### src/rtl/quantize_zigzag.sv
// quantize_zigzag: quantizes one 8x8 DCT block with the Annex K table and streams it out in zigzag order
module quantize_zigzag #(
    parameter int MCU_SIZE     = 8,
    parameter int IN_BITWIDTH  = 12,
    parameter int OUT_BITWIDTH = 12,
    parameter int QTABLE_SEL   = 0
) (
    input  logic                                               clk,
    input  logic                                               rst,
    input  logic                                               i_valid,
    input  logic [MCU_SIZE-1:0][MCU_SIZE-1:0][IN_BITWIDTH-1:0] i_dct,
    output logic                                               o_ready,
    input  logic                                               i_wait,
    output logic signed [OUT_BITWIDTH-1:0]                     o_coef,
    output logic [5:0]                                         o_index,
    output logic                                               o_last,
    output logic                                               o_valid
);
    localparam int PW = IN_BITWIDTH + 17;
    localparam int QL [64] = '{
        16, 11, 10, 16, 24, 40, 51, 61,
        12, 12, 14, 19, 26, 58, 60, 55,
        14, 13, 16, 24, 40, 57, 69, 56,
        14, 17, 22, 29, 51, 87, 80, 62,
        18, 22, 37, 56, 68, 109, 103, 77,
        24, 35, 55, 64, 81, 104, 113, 92,
        49, 64, 78, 87, 103, 121, 120, 101,
        72, 92, 95, 98, 112, 100, 103, 99
    };
    localparam int QC [64] = '{
        17, 18, 24, 47, 99, 99, 99, 99,
        18, 21, 26, 66, 99, 99, 99, 99,
        24, 26, 56, 99, 99, 99, 99, 99,
        47, 66, 99, 99, 99, 99, 99, 99,
        99, 99, 99, 99, 99, 99, 99, 99,
        99, 99, 99, 99, 99, 99, 99, 99,
        99, 99, 99, 99, 99, 99, 99, 99,
        99, 99, 99, 99, 99, 99, 99, 99
    };
    localparam int ZZ [64] = '{
        0, 1, 8, 16, 9, 2, 3, 10,
        17, 24, 32, 25, 18, 11, 4, 5,
        12, 19, 26, 33, 40, 48, 41, 34,
        27, 20, 13, 6, 7, 14, 21, 28,
        35, 42, 49, 56, 57, 50, 43, 36,
        29, 22, 15, 23, 30, 37, 44, 51,
        58, 59, 52, 45, 38, 31, 39, 46,
        53, 60, 61, 54, 47, 55, 62, 63
    };
    localparam logic [PW:0] HALF  = {{(PW-15){1'b0}}, 1'b1, 15'b0};
    localparam logic [PW:0] LIM_P = (PW+1)'((1 << (OUT_BITWIDTH-1)) - 1);
    localparam logic [PW:0] LIM_N = (PW+1)'(1 << (OUT_BITWIDTH-1));

    typedef enum logic {IDLE, RUN} state_t;

    state_t state;
    logic [MCU_SIZE-1:0][MCU_SIZE-1:0][IN_BITWIDTH-1:0] blk;
    logic [6:0] cnt;
    logic [16:0] recip [64];
    logic [5:0] addr;
    logic [IN_BITWIDTH-1:0] x, m;
    logic neg, load;
    logic [PW-1:0] prod;
    logic [PW:0] rnd, y;
    logic [OUT_BITWIDTH-1:0] q;

    for (genvar g = 0; g < 64; g++) begin : g_recip
        assign recip[g] = 17'((131072 / (QTABLE_SEL != 0 ? QC[g] : QL[g]) + 1) / 2);
    end

    assign o_ready = state == IDLE;
    assign load    = (!o_valid || !i_wait) && !cnt[6];

    // quantize the element at zigzag position cnt: rounded magnitude, then sign and clamp
    always_comb begin
        addr = 6'(ZZ[cnt[5:0]]);
        x    = blk[addr[5:3]][addr[2:0]];
        neg  = x[IN_BITWIDTH-1];
        m    = neg ? -x : x;
        prod = {17'b0, m} * {{IN_BITWIDTH{1'b0}}, recip[addr]};
        rnd  = {1'b0, prod} + HALF;
        y    = rnd >> 16;
        q    = neg ? ((y > LIM_N) ? {1'b1, {(OUT_BITWIDTH-1){1'b0}}} : -y[OUT_BITWIDTH-1:0])
                   : ((y > LIM_P) ? {1'b0, {(OUT_BITWIDTH-1){1'b1}}} : y[OUT_BITWIDTH-1:0]);
    end

    // block capture, serial issue with stall hold, and return to idle after the last transfer
    always_ff @(posedge clk) begin
        if (rst) begin
            state   <= IDLE;
            cnt     <= '0;
            o_valid <= 1'b0;
            o_coef  <= '0;
            o_index <= '0;
            o_last  <= 1'b0;
        end else if (state == IDLE) begin
            if (i_valid) begin
                blk   <= i_dct;
                cnt   <= '0;
                state <= RUN;
            end
        end else if (load) begin
            o_coef  <= q;
            o_index <= cnt[5:0];
            o_last  <= cnt == 7'd63;
            o_valid <= 1'b1;
            cnt     <= cnt + 7'd1;
        end else if (o_valid && !i_wait && o_last) begin
            o_valid <= 1'b0;
            state   <= IDLE;
        end
    end
endmodule

### config.mk
export PLATFORM = asap7
export DESIGN_NAME = quantize_zigzag
export DESIGN_NICKNAME = d
export VERILOG_FILES = /design/src/rtl/quantize_zigzag.sv
export SDC_FILE = /design/constraint.sdc
export NUM_CORES = 1
export LEC_CHECK = 0
export BUFFER_PORTS_ARGS = -buffer_cell BUFx2_ASAP7_75t_R
export CAP_MARGIN = 20
export CORE_AREA = 2.5 2.5 45.6 45.8
export CORNER = TC
export CTS_BUF_LIST = BUFx8_ASAP7_75t_R BUFx16f_ASAP7_75t_R
export DETAILED_ROUTE_END_ITERATION = 16
export DIE_AREA = 0 0 48.1 48.3
export HOLD_SLACK_MARGIN = 12.0
export PLACE_DENSITY_LB_ADDON = 0.1
export SLEW_MARGIN = 0
export SYNTH_ARGS = -nofsm -noshare
export SYNTH_HDL_FRONTEND = slang
export SYNTH_SLANG_ARGS = --single-unit
### constraint.sdc
# times in ps, capacitances in fF
create_clock -name clk -period 1280 [get_ports clk]
set_input_delay 128 -clock clk [delete_from_list [all_inputs] [get_ports clk]]
set_output_delay 128 -clock clk [all_outputs]
set_load 2 [all_outputs]
==> summary.md, run 1 <==
| Metric | Value |
|---|---|
| CP required | 1355 ps |
| Tot GR Track Use | 0.1190 |
| Leakage | roughly 720 nW |
| Clk Latency, worst-skew pair | between 90 and 100 ps |
| CP max FO | 17 |
| CTS H-tree lvls | 2 |
| Fin crit share | 1.013 |
| IO Port Bufs | a little under 800 |
| DP Worst Slack | -41.87 ps |
| Violated checks | negative setup slack |
| Share of layout cells above drive strength 1 | 0.3520 |
| CP max-delay cell | DFFHQNx2 |
| M2 Use GR | 0.2561 |
| RSZ-0062 raised after global routing | yes |
| Netlist cell types | 51 |
| Slowest Stage Delay on Critical Path | roughly 84 ps |
| Nets | 6856 |
| Mapped Avg Cell Area | 0.1270 um^2 |
| Crit Path Category | flop to flop |
| Root Buffer | BUFx16f |
| Vias in the first global route | between 40000 and 50000 |
| Design area | about 760 um^2 |
| Max IR drop VDD | between 2 and 3 mV |
| Worst slew margin | 0.1485 |
| Die height | ~48 um |
| CTS tree | done |
| DP Wirelength | 19200 um |
| ANT cells | 0 |
| Fin. Hold Viols | 0 |
| Placed Area | 729.2 um^2 |
| Initial core utilization | 0.3489 |
| Ys async rst share | 0 |
| Clk_skew | ~19 ps |
| Crit path time final | 1297 ps |
| Synth Register Bits | 793 |
| # fillers | 9740 |
| Grt M3 use | 0.2251 |
| Fmax | 0.7709 GHz |
| Reg2reg start | cnt[4] |
| Commonest non-fill, non-tap cells in the layout | AO21x1, NOR2x1, BUFx2, DFFHQNx1, BUFx3 |
| First-pass GRT wire length | roughly 33000 um |
| Post-Layout Cell Count | about 6400 |
| Top FF cell, synth | DFFHQNx1 |
| Worst hold start | i_dct[400] |
| M3 WL | about 11000 um |
| Mapped Area | 644.7 um^2 |
| Total grt overflow | 0 |
| Worst slew pin tran | between 200 and 300 ps |
| Yosys Warn Count | 1 |
| DRC Markers | 0 |
| M4 Wirelength | around 3000 um |
| Hold WS | about 48 ps |
| Final WL | between 20000 and 25000 um |
| Chip Width | 48.10 um |
| Critical Path Start Type | flop |
| Total negative setup slack | -36.46 ps |
| Outcome | finished, violations left |
| Crit path max-delay family | compound AO/OA/AOI/OAI gates |
| Max-cap viol count | 0 |
| R2r endpoint | o_coef[7] |
| Clock sinks | approximately 790 |
| R2r setup slk | -17 ps |
| Critical Path AT | approximately 1400 ps |
| Setup-failing EPs final | 5 |
| First DRT Iteration DRCs | 1642 |
| Top-Level Pins | a little under 800 |
| M4 Track Usage GR | 0.05928 |
| CTS Buf Count | 47 |
| WL M2 | approximately 9000 um |
| Min-delay worst type | input pin to flop |
| Critical path buffers and inverters | 8 |
| Core box area | around 0.0018 mm^2 |
| Row cnt | 159 |
| Sequential element share of the synthesized area | 0.3587 |
| Reg clk slew, reported paths | around 23 ps |
| R2R depth | 36 |
| Final slew viol count | 0 |
| Placed insts | ~6300 |
| CTS Buffer Depth | 3 |
| Critical Path End Type | flop |
| Largest net degree at the start of global routing | approximately 150 |
| Final Total Pwr | 2.861 mW |
| Wirelength per Cell | 3.783 um |
| TritonRoute pass-1 iters | 4 |
| Via count | between 50000 and 60000 |
| Final Worst Setup Slack | -17.18 ps |
| Hold Path End | blk[400] |
| GPL Wtd Cong | 0.6002 |
| Vias/cell | between 8 and 9 |
| Util after Layout | 0.4134 |
| Die area | ~0.0023 mm^2 |
| Grt peak-use layer | M2 |
| Hold_buf cts | 0 |
| Synthesized instance count | a little over 5000 |
| P&R area growth vs syn | 18.49% |
| Commonest non-fill, non-tap cell in the layout | AO21x1 |
| Hold depth | 2 |
| Final ANT Viol Nets | 0 |
| Pwr/cell area | 3746 mW/mm^2 |
| Syn nets | between 5000 and 6000 |
## metal layers
| layer | part of all wire | vias up |
|---|---|---|
| M1 | - | 19490 |
| M2 | 0.37 | 29360 |
| M3 | 0.45 | 3285 |
| M4 | 0.12 | 586 |
| M5 | 0.062 | 4 |
| M6 | 0.00053 | 2 |
| M7 | 0 | - |
## worst max-delay path by stage
stage,end,slack [ps],cells after the start,start
after floorplan,o_coef[4],0.1,41,cnt[2]
after global placement,o_coef[7],-38,37,cnt[3]
after detailed placement,o_coef[7],-42,37,cnt[3]
after CTS,o_coef[7],-13,37,cnt[4]
after global routing,o_coef[7],-54,36,cnt[4]
final,o_coef[7],-17,36,cnt[4]
## repair_timing
action	CTS	global route
setup buffers	21	32
setup endpoints to repair	8	9
gates cloned	8	6
gates resized for setup	43	46
pin swaps	42	67
## cell type report
class                      count  area, um^2  area share
inverter                     184       8.121     0.01063
tap                          398       11.61     0.01519
clock buffer                  61       18.69     0.02447
sequential                   793       231.3      0.3028
timing repair buffer        1361       121.1      0.1586
clock inverter                26       3.587    0.004695
multi-input combinational   3615       369.4      0.4836
## flip-flops by register name, summed over array words and instances (netlist names)
register  flops
o_last        1
o_index       6
o_valid       1
cnt           7
blk         768
o_coef        9
state         1
## power breakdown
group | total (mW) | internal (mW) | switching, mW
combinational | 1.20 | 0.673 | 0.528
sequential | 1.04 | 0.937 | 0.107
clock | 0.615 | 0.322 | 0.293
total | 2.86 | 1.93 | 0.928
## cells in the mapped netlist (all sizes together) (82+ instances only)
cell | n | area, um^2
BUF | 483 | 37.02
OA21 | 103 | 10.51
OR3 | 109 | 9.535
INV | 184 | 8.077
DFFHQN | 793 | 231.2
AO21 | 1055 | 92.29
AO221 | 155 | 22.60
AND3 | 347 | 30.38
OA211 | 175 | 20.41
NOR2 | 820 | 71.85
FA | 82 | 16.74
NAND2 | 102 | 9.098
AND2 | 149 | 13.21
## kinds of logic (layout without fill, tap and decap cells)
group,count (synthesis),in the layout,synth area share
AND/OR/NAND/NOR,1666,1666,0.2310
adder cells (fa/ha/maj),107,107,0.03105
XOR/XNOR,94,94,0.02338
AO/OA/AOI/OAI,1748,1748,0.2860
buffers and inverters,667,1632,0.06995
flip-flops,793,793,0.3587
Note: power is estimated with default switching activity, not from simulation.
==> run 2: changes to the inputs <==
- SETUP_SLACK_MARGIN: not set -> 20.0
- SKIP_CTS_REPAIR_TIMING: not set -> 1
==> summary.md, run 2 (same netlist as run 1, synthesis figures left out) <==
| Metric | Value |
|---|---|
| Outcome | finished, violations left |
| Violated checks | max-slew violations, negative setup slack |
| Critical Path Start Type | flop |
| Critical Path End Type | flop |
| Root Buffer | BUFx16f |
| Final Worst Setup Slack | -20.67 ps (-3.497 ps) |
| Design area | 760.7 um^2 (-0.42%) |
| Nets | 6845 (-0.16%) |
| CP max FO | 22 (+5) |
| Regs by FF count | blk x768, o_coef x9, cnt x7 |
| Seq pwr share | 0.372 (+0.007) |
| Critical Path AT | 1377 ps (+5 ps) |
| Min-delay worst type | input pin to flop |
| R2r setup slk | -21 ps (-3 ps) |
| P&R area growth vs syn | 17.99% |
| Die area | 0.002323 mm^2 (unchanged) |
| Initial core utilization | 0.3489 (unchanged) |
| Most flop-heavy register | blk |
| Sw power | 916.6 uW (-1.2%) |
| Setup-failing EPs final | 5 (unchanged) |
| Clk Latency, worst-skew pair | 94 ps (-6 ps) |
| Hold Path End | blk[344] |
| Slowest Stage Delay on Critical Path | 70 ps (-13 ps) |
| Fin crit share | 1.016 (+0.002732) |
| Logic pwr share | 0.421 (about the same) |
| Final WL | 24750 um (+1.6%) |
| Hold depth | 2 (unchanged) |
| Final Total Pwr | 2.818 mW (-1.5%) |
| IO Port Bufs | 792 (unchanged) |
| CTS tree | done |
| First-pass GRT wire length | 33060 um (+0.48%) |
| ANT cells | 0 (unchanged) |
| CTS Buf Count | 48 (+2.1%) |
| Leakage | 722.9 nW (-0.20%) |
| Total negative setup slack | -64.23 ps (-27.77 ps) |
| Clock power share | 0.208 (-0.007) |
| DRC Markers | 0 (unchanged) |
| Placed Area | 726.6 um^2 (-0.36%) |
| Largest register FFs | 768 (unchanged) |
| Crit Path Category | flop to flop |
| Worst hold start | i_dct[344] |
| Crit path time final | 1301 ps (+3.497 ps) |
| Final slew viol count | 182 (+182) |
| CP required | 1356 ps (about the same) |
| Top-Level Pins | 793 (unchanged) |
| CTS H-tree lvls | 2 (unchanged) |
| Vias/cell | 8.228 (+0.46%) |
| Wirelength per Cell | 3.852 um (+1.8%) |
| Die height | 48.30 um (unchanged) |
| Reg2reg start | cnt[5] |
| Row cnt | 159 (unchanged) |
| Critical path buffers and inverters | 9 (+1) |
| Max IR drop VDD | 2.902 mV (+5.2%) |
| CTS Buffer Depth | 3 (unchanged) |
| RSZ-0062 raised after global routing | yes |
| Fmax | 0.7688 GHz (-0.27%) |
| Worst slew margin | -0.3708 (-0.5193) |
| Net Sw Frac | 0.3252 (+0.0009065) |
| Chip Width | 48.10 um (unchanged) |
| Commonest non-fill, non-tap cell in the layout | AO21x1 |
| First DRT Iteration DRCs | 1626 (-0.97%) |
| DP Worst Slack | -38.85 ps (+3.026 ps) |
| DP Wirelength | 19260 um (+0.33%) |
| Worst slew pin tran | 438.7 ps (+166.2 ps) |
| Vias in the first global route | 45930 (-0.73%) |
| CP max-delay cell | DFFHQNx2 |
| R2r endpoint | o_coef[7] |
| Share of layout cells above drive strength 1 | 0.3498 (-0.002227) |
| Total grt overflow | 0 (unchanged) |
| R2R depth | 38 (+5.6%) |
| Commonest non-fill, non-tap cells in the layout | AO21x1, NOR2x1, BUFx2, DFFHQNx1, BUFx3 |
| Max-cap viol count | 0 (unchanged) |
| Final ANT Viol Nets | 0 (unchanged) |
| Tot GR Track Use | 0.1199 (+0.0009043) |
| Via count | 52860 (+0.25%) |
| Clk_skew | 12.59 ps (-6.439 ps) |
| Internal power | 1.901 mW (-1.6%) |
| Largest net degree at the start of global routing | 164 (+8.6%) |
| Fin. Hold Viols | 0 (unchanged) |
| Core box area | 0.001848 mm^2 (unchanged) |
| Crit path max-delay family | simple AND/OR/NAND/NOR gates |
| Hold WS | 55.45 ps (+7.046 ps) |
| TritonRoute pass-1 iters | 4 (unchanged) |
| Reg clk slew, reported paths | 17 ps (-6 ps) |
| Clock sinks | 793 (unchanged) |
| Pwr/cell area | 3705 mW/mm^2 (-1.1%) |
| GPL Wtd Cong | 0.6104 (+1.7%) |
==> run 2: per-stage QoR <==
step / utilization / cells
after floorplan: - / 5075
after global placement: 0.3933 / 6248
after detailed placement: 0.3933 / 6248
after CTS: 0.4041 / 6334
after global routing: 0.4117 / 6425
final: 0.4117 / 6425
==> run 2: worst max-delay path by stage <==
| stage | start | endpoint | slack [ps] | depth (start not counted) |
|---|---|---|---|---|
| final | cnt[5] | o_coef[7] | -21 | 38 |
| after global routing | cnt[4] | o_coef[7] | -47 | 37 |
| after CTS | cnt[5] | o_coef[7] | -37 | 41 |
| after detailed placement | cnt[5] | o_coef[7] | -39 | 41 |
| after global placement | cnt[5] | o_coef[7] | -36 | 41 |
| after floorplan | cnt[3] | o_coef[4] | 11 | 41 |
==> run 2: power groups by stage <==
stage          registers, mW  clock network, mW  logic, mW
2_1_floorplan           1.04                  0      0.859
3_3_place_gp            1.07                  0       1.14
3_5_place_dp            1.07                  0       1.14
4_1_cts                 1.05              0.591       1.15
5_1_grt                 1.05              0.613       1.24
6_report                1.05              0.586       1.19
==> run 2: worst register-to-register path, delay by kind of cell (launching register included) <==
family	cells	stage delay, ps
and+or+nand+nor	12	397
AOI/OAI and AO/OA	8	243
buffers and inverters	9	225
adders and majority gates	4	188
xor gates and xnor gates	5	164
DFF	1	70
==> run 2: final cells by class <==
class	count	area, um^2
Fill cell	9674	1087
Multi-Input combinational cell	3615	369.2
Sequential cell	793	231.3
Timing Repair Buffer	1349	120.4
Clock buffer	59	17.61
Tap cell	398	11.61
Inverter	184	8.106
Clock inverter	27	2.391
==> run 2: layer usage <==
| layer | GRT usage | wire, um | vias up |
|---|---|---|---|
| M6 | 0 | 0 | 2 |
| M5 | 0.03479 | 1201 | 4 |
| M1 | - | - | 19460 |
| M7 | 0 | 1 | - |
| M2 | 0.2668 | 9442 | 29470 |
| M3 | 0.2222 | 10790 | 3369 |
| M4 | 0.06578 | 3315 | 555 |
==> run 3: changes to the inputs <==
- GPL_TIMING_DRIVEN: not set -> 0
==> summary.md, run 3 (same netlist as run 1, synthesis figures left out) <==
| Metric | Value |
|---|---|
| Largest register FFs | 768 (unchanged) |
| Multi-input gate area | 369.5 um^2 (about the same) |
| CTS Buf Count | 46 (-4.2%) |
| Reg area | 231.3 um^2 (about the same) |
| Leakage | 696.3 nW (-3.7%) |
| M3 WL | 14790 um (+37%) |
| RSZ-0062 raised after global routing | yes |
| Reg2reg start | cnt[3] |
| CTS H-tree lvls | 2 (unchanged) |
| Final ANT Viol Nets | 0 (unchanged) |
| Fin. Hold Viols | 0 (unchanged) |
| Max IR drop VDD | 5.443 mV (+88%) |
| Hold WS | 44.56 ps (-10.89 ps) |
| Vias in the first global route | 48860 (+6.4%) |
| Most flop-heavy register | blk |
| Hold depth | 2 (unchanged) |
| M4 Wirelength | 5579 um (+68%) |
| Top-Level Pins | 793 (unchanged) |
| Row cnt | 159 (unchanged) |
| First DRT Iteration DRCs | 1338 (-18%) |
| Min-delay worst type | input pin to flop |
| Via count | 59850 (+13%) |
| Core box area | 0.001848 mm^2 (unchanged) |
| Critical Path End Type | flop |
| Clock sinks | 793 (unchanged) |
| Commonest non-fill, non-tap cells in the layout | BUFx2, AO21x1, NOR2x1, DFFHQNx1, AND3x1 |
| Commonest non-fill, non-tap cell in the layout | BUFx2 |
| DRC Markers | 0 (unchanged) |
| Tot GR Track Use | 0.1633 (+0.04341) |
| Root Buffer | BUFx16f |
| Worst hold start | i_dct[435] |
| Critical Path Start Type | flop |
| P&R area growth vs syn | 17.24% |
| Regs by FF count | blk x768, o_coef x9, cnt x7 |
| CTS Buffer Depth | 3 (unchanged) |
| Final slew viol count | 0 (-100%) |
| Max-cap viol count | 0 (unchanged) |
| Setup-failing EPs final | 9 (+4) |
| CP required | 1360 ps (+4 ps) |
| R2R depth | 36 (-5.3%) |
| Fin crit share | 1.071 (+0.05464) |
| Vias/cell | 9.282 (+13%) |
| Chip Width | 48.10 um (unchanged) |
| R2r endpoint | o_coef[7] |
| Reg clk slew, reported paths | 29 ps (+12 ps) |
| Worst slew pin tran | 143.4 ps (-295.3 ps) |
| Crit path time final | 1371 ps (+69.94 ps) |
| Share of layout cells above drive strength 1 | 0.3542 (+0.004455) |
| Critical Path AT | 1451 ps (+74 ps) |
| TritonRoute pass-1 iters | 8 (+4) |
| CP max FO | 10 (-55%) |
| Nets | 6866 (+0.31%) |
| DP Wirelength | 26900 um (+40%) |
| Pwr/cell area | 3729 mW/mm^2 (+0.65%) |
| CTS tree | done |
| Worst slew margin | 0.5519 (+0.9227) |
| CP max-delay cell | FAx1 |
| Clk Latency, worst-skew pair | 100 ps (+6 ps) |
| Crit-path most repeated cell | FAx1 |
| Clk_skew | 17.23 ps (+4.638 ps) |
| Crit Path Category | flop to flop |
| Final WL | 33560 um (+36%) |
| Total grt overflow | 0 (unchanged) |
| First-pass GRT wire length | 42040 um (+27%) |
| Slowest Stage Delay on Critical Path | 96 ps (+25 ps) |
| Hold Path End | blk[435] |
| Violated checks | negative setup slack |
| # fillers | 10080 (+4.2%) |
| Largest net degree at the start of global routing | 25 (-85%) |
| Outcome | finished, violations left |
| Placed Area | 718.3 um^2 (-1.1%) |
| WL M2 | 11110 um (+18%) |
| Design area | 755.8 um^2 (-0.64%) |
| Initial core utilization | 0.3489 (unchanged) |
| Fmax | 0.7296 GHz (-5.1%) |
| R2r setup slk | -91 ps (-70 ps) |
| GPL Wtd Cong | 0.6762 (+11%) |
| Wirelength per Cell | 5.205 um (+35%) |
| Die height | 48.30 um (unchanged) |
| ANT cells | 0 (unchanged) |
| IO Port Bufs | 792 (unchanged) |
| Final Worst Setup Slack | -90.61 ps (-69.94 ps) |
| Die area | 0.002323 mm^2 (unchanged) |
-- run 3: cell types whose count changed in the layout (fill, tap and decap cells not counted), sizes merged --
cell,delta
BUF,+20
CKINVDC,+3
-- run 3: layout make-up --
class,count,area share
tap,398,0.01535
timing repair buffer,889,0.08823
multi-input combinational,3615,0.4888
clock inverter,30,0.004688
inverter,184,0.01082
buffer,483,0.06329
sequential,793,0.3060
clock buffer,56,0.02280
-- run 3: worst max path at each step --
stage,startpoint,to,slack (ps),depth (start not counted)
after floorplan,cnt[3],o_coef[4],11,41
after global placement,cnt[3],o_coef[7],-204,40
after detailed placement,cnt[3],o_coef[7],-207,40
after CTS,cnt[3],o_coef[7],-206,40
after global routing,cnt[3],o_coef[4],-126,41
final,cnt[3],o_coef[7],-91,36
-- run 3: power by group --
part	internal, mW	leakage (nW)	switching, mW	total [mW]
clock network	0.299	30.5	0.304	0.603
logic	0.609	484	0.551	1.16
registers	0.936	182	0.118	1.06
total	1.84	696	0.973	2.82
-- run 3: stage by stage --
stage	TNS [ps]	utilization	std cells	setup WS (ps)	total power, mW
floorplan	0	-	5075	10.74	1.904
global placement	-1509	0.3888	6265	-204.5	2.115
global route	-914.9	0.4091	6448	-126.4	2.879
finish	-599.1	0.4091	6448	-90.61	2.818
CTS	-1520	0.4000	6351	-205.8	2.695
detailed placement	-1525	0.3888	6265	-207.2	2.117
-- run 3: worst max-delay path, delay by kind of cell, from the launching register on --
kind	cells	cell delay, ps
DFF	1	80
buffers and inverters	8	242
and+or+nand+nor	12	356
xor gates and xnor gates	2	95
adders and majority gates	3	206
AOI/OAI and AO/OA	11	354
-- run 3: metal layers --
layer	vias to the layer above	GRT usage	share of wire
M7	-	0.001545	0.0011
M6	10	0.0001561	0.00080
M5	42	0.05897	0.060
M4	1021	0.1017	0.17
M3	5733	0.3108	0.44
M2	33540	0.3312	0.33
M1	19510	-	-
